[config.mk]
export PLATFORM = asap7
export DESIGN_NAME = oled_spi_tx
export DESIGN_NICKNAME = d
export VERILOG_FILES = /design/src/rtl/oled_spi_tx.sv
export SDC_FILE = /design/constraint.sdc
export NUM_CORES = 1
export LEC_CHECK = 0
export ABC_CLOCK_PERIOD_IN_PS = 200
export BUFFER_PORTS_ARGS = -buffer_cell BUFx4_ASAP7_75t_R
export CORE_MARGIN = 3
export CORE_UTILIZATION = 35
export CORNER = TC
export CTS_CLUSTER_SIZE = 28
export DETAILED_ROUTE_END_ITERATION = 8
export PLACE_DENSITY_LB_ADDON = 0.15
export RECOVER_POWER = 50
export SYNTH_ARGS = -nofsm -noshare
export SYNTH_HDL_FRONTEND = slang
export SYNTH_SLANG_ARGS = --single-unit
[constraint.sdc]
# times in ps, capacitances in fF
create_clock -name clk -period 200 [get_ports clk]
set_input_delay 20 -clock clk [delete_from_list [all_inputs] [get_ports clk]]
set_output_delay 20 -clock clk [all_outputs]
set_load 1 [all_outputs]
[src/rtl/oled_spi_tx.sv]
// oled_spi_tx
//   Byte-level SPI transmitter for the SSD1306 OLED (4-wire, write-only,
//   mode 0, MSB first). It answers the spi_send / spi_data / send_done
//   handshake of the OLED sequencers. It latches one byte and its D/C flag,
//   shifts the byte out, and then pulses send_done for one cycle.
//
//   Optional feature: define OLED_SPI_BURST_EN to keep cs_n low for up to
//   BURST_WIN cycles after a frame. A following byte with the same D/C value
//   then skips the chip-select setup phase.
//
// Ports
//   clk        in   system clock
//   reset_n    in   asynchronous active-low reset
//   spi_send   in   level request, held by the initiator until send_done
//   spi_data   in   byte to send
//   dc_in      in   0 = command byte, 1 = display data byte
//   send_done  out  one-cycle pulse when the byte has been fully sent
//   busy       out  high from acceptance until the cycle after send_done
//   oled_sclk  out  SPI clock, idle low
//   oled_sdin  out  SPI data; changes on SCLK fall
//   oled_cs_n  out  chip select, active low
//   oled_dc    out  D/C pin; registered at acceptance, stable for the frame
module oled_spi_tx #(
  parameter int CLK_DIV   = 4,
  parameter int CS_SETUP  = 2,
  parameter int CS_HOLD   = 2,
  parameter int BURST_WIN = 8
) (
  input  logic       clk,
  input  logic       reset_n,
  input  logic       spi_send,
  input  logic [7:0] spi_data,
  input  logic       dc_in,
  output logic       send_done,
  output logic       busy,
  output logic       oled_sclk,
  output logic       oled_sdin,
  output logic       oled_cs_n,
  output logic       oled_dc
);

  // One shared down-counter times setup, half-periods, hold and the burst window.
  localparam int CNT_MAX_A = (CLK_DIV  > CS_SETUP)  ? CLK_DIV  : CS_SETUP;
  localparam int CNT_MAX_B = (CS_HOLD  > BURST_WIN) ? CS_HOLD  : BURST_WIN;
  localparam int CNT_MAX   = (CNT_MAX_A > CNT_MAX_B) ? CNT_MAX_A : CNT_MAX_B;
  localparam int CNT_W     = $clog2(CNT_MAX) + 1;

  localparam logic [CNT_W-1:0] DIV_LD   = CNT_W'(CLK_DIV - 1);
  localparam logic [CNT_W-1:0] SETUP_LD = CNT_W'(CS_SETUP - 1);
  localparam logic [CNT_W-1:0] HOLD_LD  = CNT_W'(CS_HOLD - 1);
`ifdef OLED_SPI_BURST_EN
  localparam logic [CNT_W-1:0] WIN_LD   = CNT_W'(BURST_WIN - 1);
`endif

  typedef enum logic [2:0] {IDLE, SETUP, SHIFT, HOLD, DONE, ARMED} state_t;

  state_t           state;
  logic [CNT_W-1:0] cnt;
  logic [2:0]       bit_cnt;
  logic [7:0]       shreg;
  logic             accept;
  logic             shift_fall;

  // accept: a new byte is latched this cycle.
  // shift_fall: SCLK falls and the next lower bit is presented.
  always_comb begin
    accept = (state == IDLE) && spi_send;
`ifdef OLED_SPI_BURST_EN
    if ((state == ARMED) && spi_send && (dc_in == oled_dc)) accept = 1'b1;
`endif
    shift_fall = (state == SHIFT) && (cnt == '0) && oled_sclk && (bit_cnt != 3'd0);
  end

  // Byte shift register; data only, so it carries no reset.
  always_ff @(posedge clk) begin
    if (accept)          shreg <= spi_data;
    else if (shift_fall) shreg <= {shreg[6:0], 1'b0};
  end

  always_ff @(posedge clk or negedge reset_n) begin
    if (!reset_n) begin
      state     <= IDLE;
      cnt       <= '0;
      bit_cnt   <= 3'd0;
      send_done <= 1'b0;
      busy      <= 1'b0;
      oled_sclk <= 1'b0;
      oled_sdin <= 1'b0;
      oled_cs_n <= 1'b1;
      oled_dc   <= 1'b0;
    end else begin
      send_done <= 1'b0;
      case (state)
        IDLE: begin
          if (spi_send) begin
            state     <= SETUP;
            cnt       <= SETUP_LD;
            oled_cs_n <= 1'b0;
            oled_dc   <= dc_in;
            oled_sdin <= spi_data[7];
            busy      <= 1'b1;
          end
        end
        SETUP: begin
          if (cnt == '0) begin
            state   <= SHIFT;
            cnt     <= DIV_LD;
            bit_cnt <= 3'd7;
          end else begin
            cnt <= cnt - 1'b1;
          end
        end
        SHIFT: begin
          if (cnt != '0) begin
            cnt <= cnt - 1'b1;
          end else if (!oled_sclk) begin
            oled_sclk <= 1'b1;
            cnt       <= DIV_LD;
          end else begin
            oled_sclk <= 1'b0;
            if (bit_cnt == 3'd0) begin
              state <= HOLD;
              cnt   <= HOLD_LD;
            end else begin
              bit_cnt   <= bit_cnt - 1'b1;
              oled_sdin <= shreg[6];
              cnt       <= DIV_LD;
            end
          end
        end
        HOLD: begin
          if (cnt == '0) begin
            state     <= DONE;
            send_done <= 1'b1;
`ifndef OLED_SPI_BURST_EN
            oled_cs_n <= 1'b1;
`endif
          end else begin
            cnt <= cnt - 1'b1;
          end
        end
        DONE: begin
          busy      <= 1'b0;
          oled_sdin <= 1'b0;
`ifdef OLED_SPI_BURST_EN
          state     <= ARMED;
          cnt       <= WIN_LD;
`else
          state     <= IDLE;
`endif
        end
`ifdef OLED_SPI_BURST_EN
        // cs_n is still low here. A same-D/C byte starts shifting at once.
        // A D/C change or window expiry releases cs_n.
        ARMED: begin
          if (spi_send) begin
            if (dc_in == oled_dc) begin
              state     <= SHIFT;
              cnt       <= DIV_LD;
              bit_cnt   <= 3'd7;
              oled_sdin <= spi_data[7];
              busy      <= 1'b1;
            end else begin
              oled_cs_n <= 1'b1;
              state     <= IDLE;
            end
          end else if (cnt == '0) begin
            oled_cs_n <= 1'b1;
            state     <= IDLE;
          end else begin
            cnt <= cnt - 1'b1;
          end
        end
`endif
        default: state <= IDLE;
      endcase
    end
  end

endmodule
[asap7_excerpts/config.mk]
# Some lines of asap7/config.mk
# The design's config.mk overrides what is set with ?=.
export DONT_USE_CELLS          = *x1p*_ASAP7* *xp*_ASAP7*
export DONT_USE_CELLS          += SDF* ICG*
export IO_PLACER_H             ?= M4
export IO_PLACER_V             ?= M5
export PLACE_DENSITY ?= 0.60
export MIN_ROUTING_LAYER       ?= M2
export MIN_CLK_ROUTING_LAYER   ?= M4
export MAX_ROUTING_LAYER       ?= M7
[asap7_excerpts/tech.lef]
# Some lines of asap7/lef/asap7_tech_1x_201209.lef
LAYER M1
  TYPE ROUTING ;
  DIRECTION VERTICAL ;
  PITCH 0.036 ;
  WIDTH 0.018 ;
END M1
LAYER M2
  TYPE ROUTING ;
  DIRECTION HORIZONTAL ;
  WIDTH 0.018 ;
  PITCH 0.045 0.036 ;
END M2
LAYER M3
  TYPE ROUTING ;
  DIRECTION VERTICAL ;
  PITCH 0.036 ;
  WIDTH 0.018 ;
END M3
LAYER M4
  TYPE ROUTING ;
  DIRECTION HORIZONTAL ;
  PITCH 0.048 ;
  WIDTH 0.024 ;
END M4
LAYER M5
  TYPE ROUTING ;
  DIRECTION VERTICAL ;
  PITCH 0.048 ;
  WIDTH 0.024 ;
END M5
LAYER M6
  TYPE ROUTING ;
  DIRECTION HORIZONTAL ;
  PITCH 0.064 ;
  WIDTH 0.032 ;
END M6
LAYER M7
  TYPE ROUTING ;
  DIRECTION VERTICAL ;
  PITCH 0.064 ;
  WIDTH 0.032 ;
  TYPE ROUTING ;
  DIRECTION VERTICAL ;
END M7
# Some lines of asap7/lef/asap7sc7p5t_28_R_1x_220121a.lef
SITE asap7sc7p5t
  CLASS CORE ;
  SIZE 0.054 BY 0.270 ;
END asap7sc7p5t
[asap7_excerpts/setRC.tcl]
# Some lines of asap7/setRC.tcl
# Resistance in kohm and capacitance in fF, per um of wire. Final timing uses extracted values instead.
set_layer_rc -layer M2 -resistance 4.62311E-02 -capacitance 1.84542E-01
set_layer_rc -layer M3 -resistance 3.63251E-02 -capacitance 1.53955E-01
set_layer_rc -layer M4 -resistance 2.03083E-02 -capacitance 1.89434E-01
set_layer_rc -layer M5 -resistance 1.93005E-02 -capacitance 1.71593E-01
set_layer_rc -layer M6 -resistance 1.18619E-02 -capacitance 1.76146E-01
set_layer_rc -layer M7 -resistance 1.25311E-02 -capacitance 1.47030E-01
set_wire_rc -signal -resistance 3.23151E-02 -capacitance 1.73323E-01
set_wire_rc -clock -resistance 5.13971E-02 -capacitance 1.44549E-01
[asap7_excerpts/cells.lib]
/* Excerpt of the cell library that the flow read, with its values unchanged. Cells: for some kinds
   of gate, the type with the most instances after synthesis. It also covers part of the worst setup
   path after layout. Some of that path's arcs have their delay table, with only the index points
   near the path's slews and loads. Where several tables fit an arc's edges, the slowest sets its
   delay; tables that set no delay on this path are left out. All files have the units and
   conditions of the first. Everything else is left out. */
/* asap7/lib/NLDM/asap7sc7p5t_AO_RVT_TT_nldm_211120.lib.gz */
library (asap7sc7p5t_AO_RVT_TT_nldm_211120) {
  delay_model : table_lookup;
  capacitive_load_unit (1,ff);
  leakage_power_unit : "1pW";
  time_unit : "1ps";
  voltage_unit : "1V";
  input_threshold_pct_fall : 50;
  input_threshold_pct_rise : 50;
  nom_temperature : 25;
  nom_voltage : 0.7;
  output_threshold_pct_fall : 50;
  output_threshold_pct_rise : 50;
  slew_lower_threshold_pct_fall : 10;
  slew_lower_threshold_pct_rise : 10;
  slew_upper_threshold_pct_fall : 90;
  slew_upper_threshold_pct_rise : 90;
  operating_conditions (PVT_0P7V_25C) {
    process : 1;
    temperature : 25;
    voltage : 0.7;
  }
  lu_table_template (delay_template_7x7_x1) {
    variable_1 : input_net_transition;
    variable_2 : total_output_net_capacitance;
  }
  cell (AOI221x1_ASAP7_75t_R) {
    area : 0.20412;
    pin (Y) {
      direction : output;
      function : "(!A1 * !B1 * !C) + (!A1 * !B2 * !C) + (!A2 * !B1 * !C) + (!A2 * !B2 * !C)";
      timing () {
        related_pin : "B1";
        timing_sense : negative_unate;
        timing_type : combinational;
        when : "(A1 * !A2 * B2 * !C)";
        cell_rise (delay_template_7x7_x1) {
          index_1 ("20, 40");
          index_2 ("0.72, 1.44");
          values ( \
            "16.8971, 21.2242", \
            "20.335, 25.5913" \
          );
        }
      }
    }
    pin (A1) {
      direction : input;
      capacitance : 0.882277;
    }
    pin (A2) {
      direction : input;
      capacitance : 0.835462;
    }
    pin (B1) {
      direction : input;
      capacitance : 0.88196;
    }
    pin (B2) {
      direction : input;
      capacitance : 0.841105;
    }
    pin (C) {
      direction : input;
      capacitance : 0.869254;
    }
  }
}
/* asap7/lib/NLDM/asap7sc7p5t_INVBUF_RVT_TT_nldm_220122.lib.gz */
library (asap7sc7p5t_INVBUF_RVT_TT_nldm_211120) {
  cell (INVx1_ASAP7_75t_R) {
    area : 0.04374;
    leakage_power () {
      value : 51.1588;
    }
    pin (Y) {
      direction : output;
      function : "!A";
    }
    pin (A) {
      direction : input;
      capacitance : 0.619928;
    }
  }
}
/* asap7/lib/NLDM/asap7sc7p5t_OA_RVT_TT_nldm_211120.lib.gz */
library (asap7sc7p5t_OA_RVT_TT_nldm_211120) {
  cell (OA21x2_ASAP7_75t_R) {
    area : 0.10206;
    leakage_power () {
      value : 177.822;
    }
    pin (Y) {
      direction : output;
      function : "(A1 * B) + (A2 * B)";
    }
    pin (A1) {
      direction : input;
      capacitance : 0.554684;
    }
    pin (A2) {
      direction : input;
      capacitance : 0.584891;
    }
    pin (B) {
      direction : input;
      capacitance : 0.572654;
    }
  }
}
/* asap7/lib/NLDM/asap7sc7p5t_SEQ_RVT_TT_nldm_220123.lib */
library (asap7sc7p5t_SEQ_RVT_TT_nldm_220123) {
  lu_table_template (delay_template_7x7) {
    variable_1 : input_net_transition;
    variable_2 : total_output_net_capacitance;
  }
  cell (DFFASRHQNx1_ASAP7_75t_R) {
    area : 0.37908;
    leakage_power () {
      value : 288.555;
    }
    pin (QN) {
      direction : output;
      function : "IQN";
      timing () {
        related_pin : "CLK";
        timing_sense : non_unate;
        timing_type : rising_edge;
        cell_rise (delay_template_7x7) {
          index_1 ("40, 80");
          index_2 ("0.72, 1.44, 2.88");
          values ( \
            "61.9452, 67.1315, 75.668", \
            "69.8395, 75.034, 83.5705" \
          );
        }
      }
    }
    pin (CLK) {
      direction : input;
      capacitance : 0.462899;
    }
    pin (D) {
      direction : input;
      capacitance : 0.561679;
    }
    pin (RESETN) {
      direction : input;
      capacitance : 0.73979;
    }
    pin (SETN) {
      direction : input;
      capacitance : 1.07945;
    }
    ff (IQN,IQNN) {
      clear : "!SETN";
      clocked_on : "CLK";
      next_state : "!D";
      preset : "!RESETN";
    }
  }
}
/* asap7/lib/NLDM/asap7sc7p5t_SIMPLE_RVT_TT_nldm_211120.lib.gz */
library (asap7sc7p5t_SIMPLE_RVT_TT_nldm_211120) {
  lu_table_template (delay_template_7x7_x1) {
    variable_1 : input_net_transition;
    variable_2 : total_output_net_capacitance;
  }
  cell (AND2x2_ASAP7_75t_R) {
    area : 0.08748;
    pin (Y) {
      direction : output;
      function : "(A * B)";
      timing () {
        related_pin : "A";
        timing_sense : positive_unate;
        timing_type : combinational;
        cell_rise (delay_template_7x7_x1) {
          index_1 ("20, 40, 80");
          index_2 ("2.88, 5.76, 11.52, 23.04");
          values ( \
            "26.7769, 33.0713, 44.8158, 67.7661", \
            "30.6699, 37.0588, 48.8393, 71.7961", \
            "36.3332, 42.7729, 54.6231, 77.6868" \
          );
        }
      }
    }
    pin (A) {
      direction : input;
      capacitance : 0.483326;
    }
    pin (B) {
      direction : input;
      capacitance : 0.526322;
    }
  }
  cell (AND3x1_ASAP7_75t_R) {
    area : 0.08748;
    leakage_power () {
      value : 100.76;
    }
    pin (Y) {
      direction : output;
      function : "(A * B * C)";
    }
    pin (A) {
      direction : input;
      capacitance : 0.589755;
    }
    pin (B) {
      direction : input;
      capacitance : 0.553015;
    }
    pin (C) {
      direction : input;
      capacitance : 0.55229;
    }
  }
  cell (AND4x2_ASAP7_75t_R) {
    area : 0.11664;
    pin (Y) {
      direction : output;
      function : "(A * B * C * D)";
      timing () {
        related_pin : "C";
        timing_sense : positive_unate;
        timing_type : combinational;
        cell_rise (delay_template_7x7_x1) {
          index_1 ("10, 20, 40, 80");
          index_2 ("5.76, 11.52, 23.04");
          values ( \
            "48.8631, 61.8993, 85.6117", \
            "50.7215, 63.7453, 87.4678", \
            "54.1687, 67.2168, 90.9541", \
            "60.3749, 73.5749, 97.4174" \
          );
        }
      }
    }
    pin (A) {
      direction : input;
      capacitance : 0.594102;
    }
    pin (B) {
      direction : input;
      capacitance : 0.551155;
    }
    pin (C) {
      direction : input;
      capacitance : 0.548683;
    }
    pin (D) {
      direction : input;
      capacitance : 0.565816;
    }
  }
  cell (NAND2x2_ASAP7_75t_R) {
    area : 0.1458;
    pin (Y) {
      direction : output;
      function : "(!A) + (!B)";
      timing () {
        related_pin : "B";
        timing_sense : negative_unate;
        timing_type : combinational;
        cell_fall (delay_template_7x7_x1) {
          index_1 ("10, 20, 40, 80");
          index_2 ("2.88, 5.76, 11.52");
          values ( \
            "10.4692, 14.6821, 22.9604", \
            "13.2746, 17.8812, 26.0806", \
            "17.0663, 23.338, 32.9277", \
            "21.5632, 30.1308, 43.3229" \
          );
        }
      }
    }
    pin (A) {
      direction : input;
      capacitance : 1.92205;
    }
    pin (B) {
      direction : input;
      capacitance : 2.03952;
    }
  }
}
# Use of the excerpt's cells after synthesis
# synth_cell_usage
cell_type	n	total_area_um2
INVx1	23	1.006
DFFASRHQNx1	16	6.065
AND3x1	13	1.137
AND2x2	10	0.875
OA21x2	7	0.714
AOI221x1	6	1.225
NAND2x2	2	0.292
AND4x2	2	0.233
other types (27)	61	7.917
total	140	19.464

# Cell delays on the worst setup path of the routed design
# Loads are pin plus wire capacitance. Wire resistance can move a delay away from a plain table lookup.
# layout_path_start
kind	reg-to-reg
launch_clk_at_ps	49.1
# layout_path_arcs
cell_type	arc	edge_in_out	input_wire_delay_ps	input_slew_ps	fanout	output_load_fF	arc_delay_ps	out_arrival_ps
DFFASRHQNx1	CLK to QN	rise to rise	0.0	40.2	2	1.44	67.1	116.2
AND4x2	C to Y	rise to rise	0.1	26.2	5	6.69	53.2	169.5
AND2x2	A to Y	rise to rise	1.6	41.7	7	6.01	37.5	208.7
NAND2x2	B to Y	rise to fall	0.5	32.5	7	6.49	22.3	231.4
AOI221x1	B1 to Y	fall to rise	0.5	28.8	1	0.99	20.2	252.0
# layout_path_end
arrival_time_ps	252.1
required_time_ps	235.2
slack_ps	-17.0

==> reports/results.txt <==
Routed length on M3: 233 microns. The biggest fanout along the worst timing path was 7; the number of antenna repair diodes was 0. The die covers 181.1 sq um. The post-route netlist has 49.11% of its cells at a drive strength greater than 1. The count of pins on the block boundary is 18, and the area growth from synthesis to final layout is 48.17%.

The number of violations reported at the end of detailed-routing iteration 0 came out at 41. In the layout the commonest cells are BUFx3, INVx1, DFFASRHQNx1, TIEHIx1, BUFx4. Setup repair after global routing could not meet its margin everywhere. The region available for standard cell placement spans 51.93 sq um. The most common library cell in the layout ignoring fill and taps was BUFx3. At the pin with the least slew margin, the transition time is 76.14 ps. The detailed router placed 1,578 vias in this run. The tools report the distinct cell type count of the synthesized netlist as 35. The routed design has 444 microns of wire. The quantity of I/O buffers inserted on ports was 17.

The number of clock sinks seen by CTS was 23; the per-instance average area after synthesis was 0.1390 sq um. Data arrives at the worst endpoint at 252 ps. The residual antenna-violating net count after detailed routing was 0; the final critical-path required period was 217.0 ps.

The number of global-route vias before repair is 1,562, and the area of placed instances is 25.57 sq um. The wire length per cell after detailed routing came out at 1.609 microns. Once the floorplan was initialized, standard cells occupied 37.48% of the core. The ratio of routed vias to standard cells is 5.717.

The congestion estimate from routability-driven global placement came to 0.5279. The startpoint identified for the worst register-to-register timing path is cnt[0]$_DFFE_PN0P_. The clock reaches the later pin of the worst-skew pair after 49 ps. The run gives 140 as the number of cells produced by synthesis. The flow ran to the end, but the final reports show violations.

The total of max-cap violations came out at 0. The worst setup path category was reg2reg. The detailed router put a total of 158 microns of wire on M2. For the number of standard cells in the final layout excluding fillers, the log shows 276. The final worst-path cycle share was 108.5%. The global router's overall resource usage came out at 3.073%. After synthesis the netlist holds a flip-flop and latch count of 23. The floorplan step set the die height to 13.46 microns. For the first-pass GRT wire length, the log shows 732 microns.

Summing all non-filler instances in the final layout gives an area of 28.84 sq um. The run gives 76.21% as the worst-case headroom to the max-slew limit. The number of placed instances, taps included, is 247. The worst endpoint required time was 235 ps; the sequential cell area fraction in the yosys report was 41.65%. Of all cell types, the one taking the most synthesized area is DFFASRHQNx1. The tools report the setup slack after layout as -16.96 ps.

By area the synthesized netlist is led by DFFASRHQNx1, DFFHQNx1, AOI221x1, AND3x1, INVx1. The logs give 3 for the number of buffers added by the clock tree synthesis step and 0 for the DRC violations left. Floorplan row count: 26. For this run the aggregate overflow at the end of global routing stands at 0.

The tools report the maximum achievable frequency as 4.609 GHz. The run gives 0 as the number of max-slew violations in the final report. Entering global routing, the biggest net connects 18 pins. The worst setup path is launched from a flop. The final hold violation count came out at 0.

The worst-case IR drop observed on VDD is 6.318 mV. The kind of path behind the tightest hold check is in2async. The tools report the final setup skew as 4.071 ps. Signal routing reaches up to M5. The number of failing setup endpoints in the final timing report was 19; the clock slew at the register clock pins of the worst setup and hold paths was 40 ps. The checks that failed: negative setup slack. The count of warnings emitted by yosys is 1.

The count of nets after finishing is 237, and the overall die width is 13.46 microns. TritonCTS built the clock tree. Summing every instance area after synthesis gives 19.46 sq um.

Summed over all cells, the static leakage comes to 23.85 nW. The power density normalized to cell area was 34,260 nW/um^2; the level count of the clock H-tree was 1. The root buffer cell chosen for the clock tree is BUFx2. The worst setup path is captured at a flop.

The tools report the startpoint of the most critical setup path as cnt[0]$_DFFE_PN0P_. The maximum count of clock buffers along a single path came out at 2. Detailed-routing iteration count for the pre-antenna-repair pass: 2. Once detailed placement completed, the half-perimeter wirelength came to 333.8 microns. The share of the synthesized area in the top cell type was 31.16%; the detailed-routed wire length on M4 was 45 microns.
-- worst paths after layout --
check                                          to  slack, ps  cells after the start
max in group asynchronous   oled_cs_n$_DFFE_PN1P_        145                      3
max                            shreg[3]$_DFFE_PP_        -17                      4
min                        bit_cnt[0]$_DFFE_PN0P_          7                      3
min in group clk           shreg[0]$_SDFFCE_PN0P_         11                      3
min reg2reg                      busy$_DFFE_PN0P_         57                      1
max reg2reg                    shreg[3]$_DFFE_PP_        -17                      4
-- what timing repair did --
action	CTS	global route
setup buffers	11	2
cloned	1	0
pin swaps	17	5
hold buffers	10	1
gates resized for setup	22	5
setup endpoints to repair	24	23
endpoints found under the hold margin	24	1
-- cell usage after synthesis --
cell,count
AOI211x1,1
OR5x1,2
BUFx3,1
OA31x2,1
OR3x1,3
BUFx4f,2
NAND2x1,4
OR2x2,2
NAND2x2,2
NAND3x1,1
DFFHQNx1,7
OA211x2,2
AOI21x1,3
BUFx6f,1
AO22x1,1
NOR2x1,6
AND3x1,13
OR4x1,1
BUFx2,1
NOR3x1,1
OAI22x1,3
AND2x2,10
AND5x1,1
INVx4,1
AO32x1,2
OA21x2,7
AOI221x1,6
AO21x1,6
AOI22x1,2
AND4x1,4
TIEHIx1,1
INVx1,23
OAI21x1,1
AND4x2,2
DFFASRHQNx1,16
-- registers in the layout, summed over array words and instances, names as in the netlist --
signal / count
oled_cs_n: 1
cnt: 4
oled_sdin: 1
busy: 1
oled_dc: 1
shreg: 7
oled_sclk: 1
send_done: 1
state: 3
bit_cnt: 3
-- power by group --
part | internal, mW | total, mW | switching [mW] | leakage, nW
Sequential | 0.220 | 0.253 | 0.0335 | 4.37
Combinational | 0.358 | 0.656 | 0.297 | 19.0
Clock | 0.0365 | 0.0791 | 0.0426 | 0.512
Total | 0.615 | 0.988 | 0.373 | 23.9
-- cells by family after synthesis --
| logic type | count (synthesis) | share of synthesized area [%] |
|---|---|---|
| compound gates | 35 | 23.90 |
| buf+inv | 29 | 8.390 |
| flops | 23 | 41.65 |
| other cells | 1 | 0.2247 |
| simple gates | 52 | 25.84 |
-- worst max-delay path, cell delays in order, from the launching register on --
cell and delay, ps:
DFFASRHQNx1 67, AND4x2 53, AND2x2 38, NAND2x2 22
AOI221x1 20
-- metrics by stage --
step	utilization (%)	setup slack, ps	power (mW)	hold WS [ps]	TNS, ps
global placement	49.24	-20.73	0.8148	28.21	-305.5
floorplan	-	-29.27	0.6518	-6.668	-218.1
detailed placement	49.24	-22.91	0.8238	28.34	-348.8
CTS	54.80	-18.35	0.9833	1.408	-203.8
finish	55.53	-16.96	0.9881	6.901	-210.6
global route	55.53	-22.58	1.028	5.670	-329.3
-- layout make-up --
type	instances	area, sq um
clock buffers	4	0.4228
fillers	282	23.09
inverters	24	1.166
multi-input cells	88	10.15
flip-flops and latches	23	8.106
well taps	52	1.516
tie cells	16	0.6998
repair buffers	69	6.780
-- layer usage --
metal | vias up | GRT usage, %
M2 | 863 | 5.859
M3 | 59 | 6.587
M5 | 0 | 0.4459
M7 | - | 0
M4 | 10 | 1.910
M6 | 0 | 0
M1 | 646 | -
Note: power is estimated with default switching activity, not from simulation.
